--- src/rtl/bw_io_ddr_clk_ctl.sv ---
// -----------------------------------------------------------------------------
// bw_io_ddr_clk_ctl
//
// Sequencer in front of the DDR clock pad pair. It owns the pad clock enable
// and the pull-up / pull-down impedance drive codes (cbu / cbd).
//
//   * Clock enable: a wake delay of ON_DLY cycles passes between an accepted
//     request and the DRAM clocks starting. A drain delay of OFF_DLY cycles
//     passes between the request dropping and the clocks stopping. A request
//     that returns during the drain resumes ON with no gap in the clock.
//   * Drive codes: with the clocks stopped (OFF / WAKE), a new code loads
//     directly. With the clocks running (ON / SLEEP), each code walks toward
//     its target one LSB every STEP_CYC cycles, so the running pads never see
//     a large impedance jump.
//
// Handshake: code_vld is a single-cycle strobe with no back-pressure. Every
// strobe captures cbu_tgt/cbd_tgt into the target registers, and a later
// strobe simply overwrites them. code_busy reports that the applied codes
// have not yet reached the targets.
//
// Ports
//   rclk                in   core clock
//   rst_l               in   synchronous reset, active low
//   clk_en_req          in   level request for running DRAM clocks
//   code_vld            in   strobe: cbu_tgt / cbd_tgt valid this cycle
//   cbu_tgt             in   target pull-up code   [CODE_W-1:0]
//   cbd_tgt             in   target pull-down code [CODE_W-1:0]
//   dram_io_clk_enable  out  pad pair clock enable (registered)
//   cbu                 out  applied pull-up code   (registered)
//   cbd                 out  applied pull-down code (registered)
//   code_busy           out  applied codes differ from targets (registered)
//   clk_on              out  1 only while in state ON (registered)
// -----------------------------------------------------------------------------
module bw_io_ddr_clk_ctl #(
    parameter int                 CODE_W   = 8,
    parameter int                 ON_DLY   = 16,
    parameter int                 OFF_DLY  = 8,
    parameter int                 STEP_CYC = 4,
    parameter logic [CODE_W-1:0]  RST_CODE = 8'h40
) (
    input  logic              rclk,
    input  logic              rst_l,
    input  logic              clk_en_req,
    input  logic              code_vld,
    input  logic [CODE_W-1:0] cbu_tgt,
    input  logic [CODE_W-1:0] cbd_tgt,
    output logic              dram_io_clk_enable,
    output logic [CODE_W-1:0] cbu,
    output logic [CODE_W-1:0] cbd,
    output logic              code_busy,
    output logic              clk_on
);

    // -------------------------------------------------------------------------
    // Counter sizing
    // -------------------------------------------------------------------------
    localparam int DLY_MAX = (ON_DLY > OFF_DLY) ? ON_DLY : OFF_DLY;
    localparam int CNT_W   = $clog2(DLY_MAX + 1);
    localparam int STEP_W  = $clog2(STEP_CYC + 1);

    localparam logic [CNT_W-1:0]  ON_LAST   = CNT_W'(ON_DLY - 1);
    localparam logic [CNT_W-1:0]  OFF_LAST  = CNT_W'(OFF_DLY - 1);
    localparam logic [STEP_W-1:0] STEP_LAST = STEP_W'(STEP_CYC - 1);

    typedef enum logic [1:0] {
        ST_OFF   = 2'd0,
        ST_WAKE  = 2'd1,
        ST_ON    = 2'd2,
        ST_SLEEP = 2'd3
    } state_t;

    // -------------------------------------------------------------------------
    // State
    // -------------------------------------------------------------------------
    state_t              state;
    state_t              state_nxt;
    logic [CNT_W-1:0]    cnt;
    logic [CNT_W-1:0]    cnt_nxt;

    logic [CODE_W-1:0]   cbu_tgt_reg;
    logic [CODE_W-1:0]   cbd_tgt_reg;
    logic [CODE_W-1:0]   cbu_tgt_nxt;
    logic [CODE_W-1:0]   cbd_tgt_nxt;
    logic [CODE_W-1:0]   cbu_nxt;
    logic [CODE_W-1:0]   cbd_nxt;
    logic [STEP_W-1:0]   step_cnt;
    logic [STEP_W-1:0]   step_cnt_nxt;

    logic                slewing;
    logic                code_mismatch;

    // One LSB toward the target. Because the move is always toward an
    // in-range target, the result can never wrap past 0 or the maximum code.
    function automatic logic [CODE_W-1:0] step_toward(
        input logic [CODE_W-1:0] cur,
        input logic [CODE_W-1:0] tgt
    );
        logic [CODE_W-1:0] res;
        res = cur;
        if (cur < tgt) begin
            res = cur + CODE_W'(1);
        end else if (cur > tgt) begin
            res = cur - CODE_W'(1);
        end
        return res;
    endfunction

    // -------------------------------------------------------------------------
    // Clock enable FSM: next-state logic
    // -------------------------------------------------------------------------
    always_comb begin
        state_nxt = state;
        cnt_nxt   = cnt;
        case (state)
            ST_OFF: begin
                cnt_nxt = '0;
                if (clk_en_req) begin
                    state_nxt = ST_WAKE;
                end
            end
            ST_WAKE: begin
                // Any drop of the request abandons the wake; the next
                // request starts the full delay from zero.
                if (!clk_en_req) begin
                    state_nxt = ST_OFF;
                    cnt_nxt   = '0;
                end else if (cnt == ON_LAST) begin
                    state_nxt = ST_ON;
                    cnt_nxt   = '0;
                end else begin
                    cnt_nxt = cnt + CNT_W'(1);
                end
            end
            ST_ON: begin
                cnt_nxt = '0;
                if (!clk_en_req) begin
                    state_nxt = ST_SLEEP;
                end
            end
            ST_SLEEP: begin
                // Enable is still high here, so returning to ON leaves the
                // pad clock running without a gap.
                if (clk_en_req) begin
                    state_nxt = ST_ON;
                    cnt_nxt   = '0;
                end else if (cnt == OFF_LAST) begin
                    state_nxt = ST_OFF;
                    cnt_nxt   = '0;
                end else begin
                    cnt_nxt = cnt + CNT_W'(1);
                end
            end
            default: begin
                state_nxt = ST_OFF;
                cnt_nxt   = '0;
            end
        endcase
    end

    // -------------------------------------------------------------------------
    // Drive code next-value logic
    // -------------------------------------------------------------------------
    always_comb begin
        cbu_tgt_nxt   = code_vld ? cbu_tgt : cbu_tgt_reg;
        cbd_tgt_nxt   = code_vld ? cbd_tgt : cbd_tgt_reg;
        cbu_nxt       = cbu;
        cbd_nxt       = cbd;
        step_cnt_nxt  = '0;
        slewing       = (state == ST_ON) || (state == ST_SLEEP);
        code_mismatch = (cbu != cbu_tgt_reg) || (cbd != cbd_tgt_reg);

        if (!slewing) begin
            // Clocks stopped: apply the newest target at once. This also
            // finishes any slew left incomplete when the clocks stopped.
            cbu_nxt = cbu_tgt_nxt;
            cbd_nxt = cbd_tgt_nxt;
        end else if (code_mismatch) begin
            // Step pacing runs off the registered targets; a retarget only
            // changes the direction, not the pacing phase.
            if (step_cnt == STEP_LAST) begin
                cbu_nxt = step_toward(cbu, cbu_tgt_reg);
                cbd_nxt = step_toward(cbd, cbd_tgt_reg);
            end else begin
                step_cnt_nxt = step_cnt + STEP_W'(1);
            end
        end
    end

    // -------------------------------------------------------------------------
    // Registers
    // -------------------------------------------------------------------------
    always_ff @(posedge rclk) begin
        if (!rst_l) begin
            state              <= ST_OFF;
            cnt                <= '0;
            step_cnt           <= '0;
            cbu_tgt_reg        <= RST_CODE;
            cbd_tgt_reg        <= RST_CODE;
            cbu                <= RST_CODE;
            cbd                <= RST_CODE;
            code_busy          <= 1'b0;
            dram_io_clk_enable <= 1'b0;
            clk_on             <= 1'b0;
        end else begin
            state              <= state_nxt;
            cnt                <= cnt_nxt;
            step_cnt           <= step_cnt_nxt;
            cbu_tgt_reg        <= cbu_tgt_nxt;
            cbd_tgt_reg        <= cbd_tgt_nxt;
            cbu                <= cbu_nxt;
            cbd                <= cbd_nxt;
            // Outputs are computed from next-state values so each one lines
            // up with the state/code it describes.
            code_busy          <= (cbu_nxt != cbu_tgt_nxt) ||
                                  (cbd_nxt != cbd_tgt_nxt);
            dram_io_clk_enable <= (state_nxt == ST_ON) ||
                                  (state_nxt == ST_SLEEP);
            clk_on             <= (state_nxt == ST_ON);
        end
    end

endmodule

--- config.mk ---
export PLATFORM = asap7
export DESIGN_NAME = bw_io_ddr_clk_ctl
export DESIGN_NICKNAME = d
export VERILOG_FILES = /design/src/rtl/bw_io_ddr_clk_ctl.sv
export SDC_FILE = /design/constraint.sdc
export NUM_CORES = 1
export LEC_CHECK = 0
export BUFFER_PORTS_ARGS = -buffer_cell BUFx2_ASAP7_75t_R
export CAP_MARGIN = 15
export CORE_MARGIN = 2
export CORE_UTILIZATION = 50
export CORNER = TC
export CTS_CLUSTER_SIZE = 20
export DETAILED_ROUTE_END_ITERATION = 8
export HOLD_SLACK_MARGIN = 3.0
export PLACE_DENSITY = 0.71
export SLEW_MARGIN = 20
export SYNTH_ARGS = -nofsm -noshare
export SYNTH_HDL_FRONTEND = slang
export SYNTH_SLANG_ARGS = --single-unit
--- constraint.sdc ---
# times in ps, capacitances in fF
create_clock -name rclk -period 600 [get_ports rclk]
set_input_delay 60 -clock rclk [delete_from_list [all_inputs] [get_ports rclk]]
set_output_delay 60 -clock rclk [all_outputs]
set_load 1 [all_outputs]
**Yosys cells after proc, flatten, opt, wreduce, memory -nomap -nowiden**

Index checks and enable logic that the tools add are counted.

- Bits in registers: 45
- Input port bits: 20

- Reductions and logical operators: 7
- Add/subtract/negate cells: 6
- Order comparisons: 4
- Bitwise logic cells: 3
- Muxes and demuxes: 24
- Equal/unequal tests: 12

Operators with widths:

| kind | number |
|---|---|
| 2-to-1 mux 8 bit | 12 |
| != test 8 bit | 4 |
| 2-to-1 mux 5 bit | 4 |
| adder 8 x 1 -> 8 bit, second input constant | 2 |
| greater-than comparator 8 bit | 2 |
| less-than comparator 8 bit | 2 |
| subtractor 8 x 1 -> 8 bit, second input constant | 2 |
| one-hot mux 5 bit (3 select lines) | 1 |
| 2-to-1 mux 2 bit | 6 |
| == test 2 bit, second input constant | 4 |
| one-hot mux 2 bit (4 select lines) | 1 |
| adder 5 x 1 -> 5 bit, second input constant | 1 |
| == test 5 x 3 -> 1 bit, second input constant | 1 |
| == test 5 x 4 -> 1 bit, second input constant | 1 |
| logical OR 1 bit | 4 |
| OR reduction 4 bit | 1 |
| adder 3 x 1 -> 3 bit, second input constant | 1 |
| == test 3 x 2 -> 1 bit, second input constant | 1 |
| inverter 1 bit | 3 |
| == test 2 x 1 -> 1 bit, second input constant | 1 |
| zero test 2 bit | 1 |
| OR reduction 2 bit | 1 |

**Longest topological paths before layout**

Gate-level depths: netlist of run 1.

- Depth in word-level cells: 8
- Mapped depth: 13
- Mapped depth without buffers: 11

**Worst setup path after synthesis of run 1**

Ideal clock, no wire load.

- Path type: register to register
- Start: reg cbd_tgt_reg[2]
- End: reg code_busy
- Arrival: 429.9 ps
- Period minus slack after synthesis: 436.1 ps
- Cell stages (with the launch flop): 13
- Path slack: 163.9 ps
- Cells stage by stage: DFFHQNx1 > XOR2x1 > AO221x2 > OAI22x1 > AO221x1 > BUFx6f > AOI221x1 > OR4x1 > AND2x2 > AO211x2 > OR3x1 > OR5x1 > OA31x2

- Cells in the longest elaborated chain, start to end: 8
- Elaborated cells on any way between the ends: 15

RTL lines:

| element | line | RTL |
|---|---|---|
| start: declaration | 81 | `logic [CODE_W-1:0] cbd_tgt_reg;` |
| start signal: assignment | 209 | `cbd_tgt_reg <= cbd_tgt_nxt;` |
| greater-than comparator 8 bit | 102 | `end else if (cur > tgt) begin` |
| 2-to-1 mux 8 bit | 102 |  |
| 2-to-1 mux 8 bit | 100 | `if (cur < tgt) begin` |
| 2-to-1 mux 8 bit | 180 | `if (step_cnt == STEP_LAST) begin` |
| 2-to-1 mux 8 bit | 177 | `end else if (code_mismatch) begin` |
| 2-to-1 mux 8 bit | 172 | `if (!slewing) begin` |
| != test 8 bit | 215 | `(cbd_nxt != cbd_tgt_nxt);` |
| logical OR 1 bit * | 214 | `code_busy <= (cbu_nxt != cbu_tgt_nxt) \|\|` |
| end signal: assignment | 214 |  |
| end: declaration | 50 | `output logic code_busy,` |

Every way passes the cells marked *; elsewhere a longest branch is shown, timed or not.
A chain may end at the register's enable or synchronous reset.

**Worst setup path in the final report of run 1**

- Start: reg cbu[6]
- End: reg code_busy

- Cells in the longest elaborated chain, start to end: 8
- Elaborated cells on any way between the ends: 16

RTL lines:

| element | line | RTL |
|---|---|---|
| start: declaration | 48 | `output logic [CODE_W-1:0] cbu,` |
| start signal: assignment | 210 | `cbu <= cbu_nxt;` |
| subtractor 8 x 1 -> 8 bit / greater-than comparator 8 bit (equally long branches) | 103, 102 |  |
| 2-to-1 mux 8 bit | 102 |  |
| 2-to-1 mux 8 bit | 100 |  |
| 2-to-1 mux 8 bit | 180 |  |
| 2-to-1 mux 8 bit | 177 |  |
| 2-to-1 mux 8 bit | 172 |  |
| != test 8 bit | 214 |  |
| logical OR 1 bit * | 214 |  |

Marked as above.

==> results of run 1 <==
==> logic make-up after synthesis <==
group,count (synthesis),synth area share [%]
flip-flops,44,26.1
AND/OR/NAND/NOR,149,28.5
AO/OA/AOI/OAI,107,26.3
buffers and inverters,49,6.62
XOR/XNOR,38,12.5
==> worst paths after layout <==
check,slack (ps),end,startpoint
worst max register to register,98,code_busy$_SDFF_PN0_,cbu[6]$_SDFF_PN1_
worst min register to register,64,cnt[2]$_SDFF_PN0_,cnt[2]$_SDFF_PN0_
worst min-delay path,19,clk_on$_SDFF_PN0_,clk_en_req
worst max-delay path,98,code_busy$_SDFF_PN0_,cbu[6]$_SDFF_PN1_
==> worst register-to-register path, delay by kind of cell, from the launching register on <==
| kind | cells | stage delay [ps] |
|---|---|---|
| AO/OA/AOI/OAI | 6 | 222 |
| flip-flops | 1 | 87 |
| AND/OR/NAND/NOR | 3 | 136 |
| XOR/XNOR | 1 | 39 |
| buffers and inverters | 1 | 19 |
==> power groups by stage <==
| stage | Sequential, mW | Clock (mW) | Combinational, mW |
|---|---|---|---|
| finish | 0.0962 | 0.0439 | 0.0578 |
| global route | 0.0967 | 0.0466 | 0.0606 |
| CTS | 0.0962 | 0.0444 | 0.0579 |
| detailed placement | 0.100 | 0 | 0.0577 |
| global placement | 0.100 | 0 | 0.0574 |
| floorplan | 0.0979 | 0 | 0.0530 |
==> synth_stat cells (4+ instances only) <==
master	n	area (um2)
DFFHQNx1	44	12.8
AND2x2	37	3.24
AO21x1	34	2.97
NOR2x1	26	2.27
NAND2x1	25	2.19
XNOR2x2	25	4.01
INVx1	23	1.01
OR3x1	14	1.22
OA21x2	13	1.33
OR2x2	13	1.14
OA211x2	11	1.28
XOR2x2	11	1.76
AND4x1	9	0.919
BUFx2	9	0.656
OAI21x1	9	1.05
AO22x1	5	0.656
AOI21x1	5	0.583
BUFx3	5	0.437
INVx2	5	0.292
OA22x2	5	0.729
OR4x1	5	0.510
AND3x1	4	0.350
AND5x1	4	0.467
AO221x1	4	0.583
NOR3x1	4	0.642
OAI22x1	4	0.583
OR5x1	4	0.467
==> routing by layer <==
metal,routed length [um],global-route usage (%),share of wire (%)
M2,398,14.2,40
M4,82,1.91,8.2
M7,0,0,0
M3,498,12.5,50
M6,0,0,0
M5,26,1.35,2.6
==> layout make-up <==
cell class                 instances  area, um2
tap                               72       2.10
inverter                          29       1.37
sequential                        44       12.8
timing repair buffer              40       2.95
multi-input combinational        294       33.1
clock inverter                     2      0.175
clock buffer                       6      0.481
fill                             518       42.6
==> per-stage QoR <==
stage / total power [mW] / util (%) / cell area [um2]
finish: 0.198 / 55.4 / 53.0
global route: 0.204 / 55.4 / 53.0
CTS: 0.199 / 55.4 / 53.0
detailed placement: 0.158 / 54.7 / 52.3
global placement: 0.157 / 54.7 / 52.3
floorplan: 0.151 / - / 49.1
==> flow_metrics.env, run 1 <==
export IMPL_core_area_um2=95.5
export IMPL_min_period_ps=502
export IMPL_post_route_cells_drive_above_1_share_pct=42.7
export IMPL_start_kind="register"
export IMPL_cts_tree="built"
export IMPL_p_switching_mw=0.0656
export IMPL_power_leakage_nw=45.4
export IMPL_grt_pass1_vias=3227
export IMPL_mappedNetlistNets=407
export IMPL_postSynthAreaPerCell_um2=0.127
export IMPL_hold_violations=0
export IMPL_crit_path_end_kind="register"
export IMPL_drt_wl_total_um=1010
export IMPL_netlist_area_um2=49.1
export IMPL_initial_core_util_pct=51.4
export IMPL_grtUsageTotal_pct=6.21
export IMPL_cts_sinks=44
export IMPL_ant_nets=0
export IMPL_comb_power_share_pct=29.2
export IMPL_via_per_inst=7.28
export IMPL_root_buffer="BUFx2"
export IMPL_yosysSeqAreaShare_pct=26.1
export IMPL_worst_slew_pin_slew_ps=170
export IMPL_p_int_mw=0.132
export IMPL_max_slew_margin_pct=46.9
export IMPL_grt_max_degree=33
export IMPL_insertion_delay_ps=57
export IMPL_ios=39
export IMPL_arrival_ps=560
export IMPL_r2r_worst_path_cells=11
export IMPL_pwr_share_seq_pct=48.6
export IMPL_synth_warnings=1
export IMPL_async_reset_ff_share_pct=0
export IMPL_rsz0062_at_grt="false"
export IMPL_die_h_um=13.9
export IMPL_die_w_um=13.9
export IMPL_drt_iter0_drc=92
export IMPL_cts_made_buffers=5
export IMPL_critPathKind="register to register"
export IMPL_final_cell_mix="DFFHQNx1 (44), BUFx2 (43), AND2x2 (37)"
export IMPL_place_inst=479
export IMPL_clk_path_buf_depth=2
export IMPL_pwr_share_clk_pct=22.2
export IMPL_synthesis_instances=387
export IMPL_route_vias_total=3543
export IMPL_hold_buffers=0
export IMPL_syn_to_final_growth_pct=7.77
export IMPL_whs_ps=18.8
export IMPL_cp_cell_sequence="INVx3 > OA22x2 > OA211x2 > AOI211x1 > AND5x1 > AO21x1 > XNOR2x2 > AO32x1 > OR3x1 > OR5x1 > OA31x2"
export IMPL_post_place_ws_ps=104
export IMPL_wl_per_cell_um=2.07
export IMPL_grt_ovfl_total=0
export IMPL_cts_setup_buffers=0
export IMPL_port_buffer_count=38
export IMPL_ys_types=42
export IMPL_final_cells=487
export IMPL_hold_depth=2
export IMPL_cts_resized=0
export IMPL_status="completed"
export IMPL_nNetsFinal=434
export IMPL_finalWorstSetupSlack_ps=97.5
export IMPL_cp_top_family="compound AO/OA/AOI/OAI gates"
export IMPL_ys_flop_type="DFFHQNx1"
export IMPL_holdCritPathClass="primary input to register"
export IMPL_drc=0
export IMPL_p_per_area_nw_per_um2=3740
export IMPL_diodes=0
export IMPL_p_sw_share_pct=33.2
export IMPL_worstPathRequired_ps=658
export IMPL_htree_num_levels=2
export IMPL_dp_hpwl_um=777
export IMPL_worstSetupPathDepth=11
export IMPL_path_max_fanout=12
export IMPL_drtPass1Iterations=4
export IMPL_max_freq_mhz=1990
export IMPL_cp_slowest_cell="DFFHQNx1"
export IMPL_finalSetupViolCount=0
export IMPL_fin_skew_ps=5.44
export IMPL_setup_tns_ps=0
export IMPL_die_area_um2=194
export IMPL_final_common_cell="DFFHQNx1"
export IMPL_slew_violations=0
export IMPL_max_stage_delay_ps=87
export IMPL_rows=36
export IMPL_place_gp_congestion=0.601
export IMPL_grt_pass1_wl_um=1610
export IMPL_cap_violations=0
export IMPL_ir_drop_mv=1.35
export IMPL_clk_pin_slew_ps=44
export IMPL_period_share_pct=83.7
export IMPL_ys_ff_latch=44
export IMPL_cp_num_buf_inv=1
Note: power is estimated with default switching activity, not from simulation.
==> run 2: changes to the inputs <==
--- a/config.mk
+++ b/config.mk
@@ -13,7 +13,7 @@
 export CTS_CLUSTER_SIZE = 20
 export DETAILED_ROUTE_END_ITERATION = 8
 export HOLD_SLACK_MARGIN = 3.0
-export PLACE_DENSITY = 0.71
+export PLACE_DENSITY = 0.74
 export SLEW_MARGIN = 20
 export SYNTH_ARGS = -nofsm -noshare
 export SYNTH_HDL_FRONTEND = slang
==> constraint.sdc (replaced) <==
# times in ps, capacitances in fF
create_clock -name rclk -period 450 [get_ports rclk]
set_input_delay 45 -clock rclk [delete_from_list [all_inputs] [get_ports rclk]]
set_output_delay 45 -clock rclk [all_outputs]
set_load 1 [all_outputs]
==> flow_metrics.env, run 2 (synthesis gave the netlist of run 1 again) <==
export IMPL_clk_path_buf_depth=2
export IMPL_period_share_pct=98.2
export IMPL_die_area_um2=194
export IMPL_drt_wl_total_um=1040
export IMPL_wl_per_cell_um=1.93
export IMPL_drtPass1Iterations=4
export IMPL_dr_wl_m4_um=69
export IMPL_htree_num_levels=2
export IMPL_rows=36
export IMPL_p_sw_share_pct=31.0
export IMPL_comb_power_share_pct=31.8
export IMPL_multiInputGateArea_um2=33.1
export IMPL_grt_max_degree=32
export IMPL_final_util_pct=60.5
export IMPL_post_route_cells_drive_above_1_share_pct=49.5
export IMPL_start_kind="register"
export IMPL_drt_iter0_drc=101
export IMPL_worst_slew_pin_slew_ps=103
export IMPL_n_fill_cell=531
export IMPL_grtUsageTotal_pct=6.25
export IMPL_ios=39
export IMPL_diodes=0
export IMPL_root_buffer="BUFx2"
export IMPL_holdCritPathClass="primary input to register"
export IMPL_finalSetupViolCount=0
export IMPL_ant_nets=0
export IMPL_p_per_area_nw_per_um2=5180
export IMPL_ir_drop_mv=1.93
export IMPL_core_area_um2=95.5
export IMPL_crit_path_end_kind="register"
export IMPL_wirelength_m2_um=408
export IMPL_worstPathRequired_ps=508
export IMPL_final_common_cell="BUFx3"
export IMPL_critPathKind="register to register"
export IMPL_grt_ovfl_total=0
export IMPL_p_int_mw=0.207
export IMPL_dp_hpwl_um=817
export IMPL_via_per_inst=7.01
export IMPL_max_slew_margin_pct=68.0
export IMPL_pwr_share_seq_pct=42.0
export IMPL_clk_pin_slew_ps=47
export IMPL_slew_violations=0
export IMPL_grt_pass1_wl_um=1630
export IMPL_power_leakage_nw=53.6
export IMPL_port_buffer_count=38
export IMPL_final_cell_mix="BUFx3 (50), BUFx2 (44), DFFHQNx1 (43)"
export IMPL_path_max_fanout=5
export IMPL_insertion_delay_ps=58
export IMPL_cts_sinks=44
export IMPL_arrival_ps=500
export IMPL_finalWorstSetupSlack_ps=8.16
export IMPL_min_period_ps=442
export IMPL_cts_tree="built"
export IMPL_hold_violations=0
export IMPL_wl_m3_um=543
export IMPL_max_freq_mhz=2260
export IMPL_grt_pass1_vias=3445
export IMPL_post_place_ws_ps=4.49
export IMPL_place_gp_congestion=0.594
export IMPL_drc=0
export IMPL_p_switching_mw=0.0927
export IMPL_register_area_um2=12.8
export IMPL_status="completed"
export IMPL_die_h_um=13.9
export IMPL_cts_made_buffers=5
export IMPL_route_vias_total=3765
export IMPL_fin_skew_ps=6.14
export IMPL_pwr_share_clk_pct=26.2
export IMPL_initial_core_util_pct=51.4
export IMPL_cap_violations=0
export IMPL_nNetsFinal=484
export IMPL_die_w_um=13.9
export IMPL_syn_to_final_growth_pct=17.5
run 2: what timing repair did:
action | 4_1_cts | 5_1_grt
setup buffers | 0 | 11
hold buffers | 0 | 1
resized for setup | 1 | 2
pin swaps | 0 | 8
endpoints found under the setup margin | 1 | 1
hold endpoints to repair | 0 | 1
run 2: path summary, 6_finish.rpt:
kind,end,startpoint,slack [ps],cells past startpoint
max,code_busy$_SDFF_PN0_,cbd[5]$_SDFF_PN0_,8,11
min,cbu_tgt_reg[7]$_SDFF_PN0_,cbu_tgt[7],20,4
max reg2reg,code_busy$_SDFF_PN0_,cbd[5]$_SDFF_PN0_,8,11
min reg2reg,cnt[2]$_SDFF_PN0_,cnt[2]$_SDFF_PN0_,64,2
run 2: metrics by stage:
step	area, um2	TNS (ps)	cells	hold WS, ps	power [mW]
3_5_place_dp	55.7	0	517	66.2	0.221
3_3_place_gp	55.7	0	517	64.7	0.220
2_1_floorplan	49.1	0	387	46.9	0.201
5_1_grt	57.8	-2.60	537	18.7	0.308
6_report	57.8	0	537	20.2	0.299
4_1_cts	56.7	0	525	4.57	0.295
run 2: cell type report:
| class | instances | area share, % |
|---|---|---|
| tap | 72 | 3.64 |
| inverter | 29 | 2.37 |
| multi-input combinational | 294 | 57.3 |
| clock buffer | 6 | 1.39 |
| timing repair buffer | 90 | 12.7 |
| clock inverter | 2 | 0.328 |
| sequential | 44 | 22.2 |
run 2: power by group through the flow:
stage | registers, mW | logic (mW) | clock network [mW]
after global routing | 0.126 | 0.0993 | 0.0822
after floorplan | 0.131 | 0.0706 | 0
after CTS | 0.126 | 0.0906 | 0.0786
after global placement | 0.131 | 0.0893 | 0
final | 0.126 | 0.0953 | 0.0784
after detailed placement | 0.131 | 0.0900 | 0
run 2: worst max-delay path: stages (launching register included):
cell	delay, ps
DFFHQNx1	72
XOR2x2	38
OR4x1	49
NOR3x1	33
AOI21x1	25
AND5x1	32
OR4x1	41
AND2x2	26
AO211x2	23
OR3x1	26
OR5x1	50
OA31x2	26
run 2: per-layer routing:
layer	track usage, %	vias to the layer above	part of all wire, %
M7	0	-	0
M6	0	0	0
M5	0.707	0	1.3
M4	1.67	24	6.7
M3	13.6	172	52
M2	14.0	2065	39
M1	-	1504	-
==> run 3: changes to the inputs <==
--- a/config.mk
+++ b/config.mk
@@ -14,6 +14,7 @@
 export DETAILED_ROUTE_END_ITERATION = 8
 export HOLD_SLACK_MARGIN = 3.0
 export PLACE_DENSITY = 0.74
+export RECOVER_POWER = 25
 export SLEW_MARGIN = 20
 export SYNTH_ARGS = -nofsm -noshare
 export SYNTH_HDL_FRONTEND = slang
==> flow_metrics.env, run 3 (synthesis gave the netlist of run 1 again) <==
export IMPL_status="completed"
export IMPL_route_vias_total=3769
export IMPL_drt_wl_total_um=1040
export IMPL_holdCritPathClass="primary input to register"
export IMPL_crit_path_end_kind="register"
export IMPL_hold_violations=0
export IMPL_final_common_cell="BUFx2"
export IMPL_setup_tns_ps=0
export IMPL_cts_tree="built"
export IMPL_root_buffer="BUFx2"
export IMPL_slew_violations=0
export IMPL_drc=0
export IMPL_r2r_slack_ps=9
export IMPL_fin_skew_ps=5.85
export IMPL_total_power_mw=0.299
export IMPL_reg2reg_from="cbd[7]$_SDFF_PN0_"
export IMPL_max_freq_mhz=2270
export IMPL_htree_num_levels=2
export IMPL_ir_drop_mv=1.93
export IMPL_timing_rr_end="code_busy$_SDFF_PN0_"
export IMPL_arrival_ps=499
export IMPL_n_fill_cell=530
export IMPL_nNetsFinal=484
export IMPL_clk_pin_slew_ps=47
export IMPL_cap_violations=0
export IMPL_syn_to_final_growth_pct=17.4
export IMPL_finalSetupViolCount=0
export IMPL_place_gp_congestion=0.594
export IMPL_final_area_um2=57.7
export IMPL_insertion_delay_ps=57
export IMPL_finalWorstSetupSlack_ps=8.94
export IMPL_dp_hpwl_um=817
export IMPL_placed_area_um2=55.7
export IMPL_grt_ovfl_total=0
export IMPL_wl_per_cell_um=1.93
export IMPL_r2r_worst_path_cells=11
export IMPL_final_cells=537
export IMPL_path_max_fanout=5
export IMPL_post_place_ws_ps=4.49
export IMPL_critPathKind="register to register"
export IMPL_cts_made_buffers=5
export IMPL_die_w_um=13.9
export IMPL_grt_pass1_wl_um=1630
export IMPL_cts_sinks=44
export IMPL_grt_pass1_vias=3445
export IMPL_p_per_area_nw_per_um2=5180
export IMPL_drt_iter0_drc=97
export IMPL_core_area_um2=95.5
export IMPL_worst_slew_pin_slew_ps=102
export IMPL_whs_ps=20.2
export IMPL_diodes=0
export IMPL_die_area_um2=194
export IMPL_hold_depth=4
export IMPL_multiInputGateArea_um2=33.1
export IMPL_ios=39
export IMPL_ant_nets=0
export IMPL_place_inst=517
export IMPL_worstPathRequired_ps=508
export IMPL_clk_path_buf_depth=2
export IMPL_final_util_pct=60.4
export IMPL_start_kind="register"
export IMPL_period_share_pct=98.0
export IMPL_rows=36
export IMPL_drtPass1Iterations=4
export IMPL_holdPathEnd="cbu_tgt_reg[7]$_SDFF_PN0_"
export IMPL_port_buffer_count=38
export IMPL_max_slew_margin_pct=68.0
export IMPL_via_per_inst=7.02
export IMPL_power_leakage_nw=53.4
export IMPL_grtUsageTotal_pct=6.25
export IMPL_post_route_cells_drive_above_1_share_pct=49.5
export IMPL_hp_start="cbu_tgt[7]"
export IMPL_register_area_um2=12.8
export IMPL_initial_core_util_pct=51.4
export IMPL_grt_max_degree=32
export IMPL_min_period_ps=441
export IMPL_final_cell_mix="BUFx2 (48), BUFx3 (46), DFFHQNx1 (43)"
export IMPL_die_h_um=13.9
[run 3: cell types whose count changed in the layout (fill, tap and decap cells not counted)]
cell	delta
BUFx2	+4
BUFx3	-4
[run 3: critical path: stages (launching register included)]
cell and delay, ps:
DFFHQNx1 76, XOR2x2 38, OR4x1 43, NOR3x1 33
AOI21x1 25, AND5x1 32, OR4x1 41, AND2x2 26
AO211x2 23, OR3x1 26, OR5x1 50, OA31x2 26
[run 3: worst max-delay path by stage]
stage / startpoint / to / slack [ps] / depth (start not counted)
floorplan: cbd_tgt_reg[2]$_SDFF_PN0_ / code_busy$_SDFF_PN0_ / 14 / 12
global placement: cbu[3]$_SDFF_PN0_ / code_busy$_SDFF_PN0_ / 9 / 11
detailed placement: cbd_tgt_reg[3]$_SDFF_PN0_ / code_busy$_SDFF_PN0_ / 4 / 11
CTS: cbd_tgt_reg[3]$_SDFF_PN0_ / code_busy$_SDFF_PN0_ / 4 / 12
global route: cbd[5]$_SDFF_PN0_ / code_busy$_SDFF_PN0_ / -3 / 11
finish: cbd[7]$_SDFF_PN0_ / code_busy$_SDFF_PN0_ / 9 / 11
[run 3: repair_timing]
| action | 4_1_cts | 5_1_grt |
|---|---|---|
| hold buffers | 0 | 1 |
| setup buffers | 0 | 11 |
| endpoints found under the setup margin | 1 | 1 |
| endpoints found under the hold margin | 0 | 1 |
| pin swaps | 0 | 8 |
| gates resized for setup | 1 | 2 |
[run 3: layout make-up]
class	instances	share of cell area (%)
Clock inverter	2	0.329
Sequential cell	44	22.3
Clock buffer	6	1.39
Timing Repair Buffer	90	12.7
Inverter	29	2.38
Multi-Input combinational cell	294	57.3
Tap cell	72	3.64
[run 3: layer usage]
layer | share of wire, % | wire length, um | up-vias | track usage [%]
M7 | 0 | 0 | - | 0
M6 | 0 | 0 | 0 | 0
M5 | 1.3 | 13 | 0 | 0.707
M4 | 7.3 | 76 | 26 | 1.67
M3 | 52 | 542 | 185 | 13.6
M2 | 39 | 402 | 2054 | 14.0
M1 | - | - | 1504 | -
[run 3: power by group]
part / switching, mW / internal [mW]
clock network: 0.0422 / 0.0359
registers: 0.00572 / 0.120
logic: 0.0445 / 0.0505
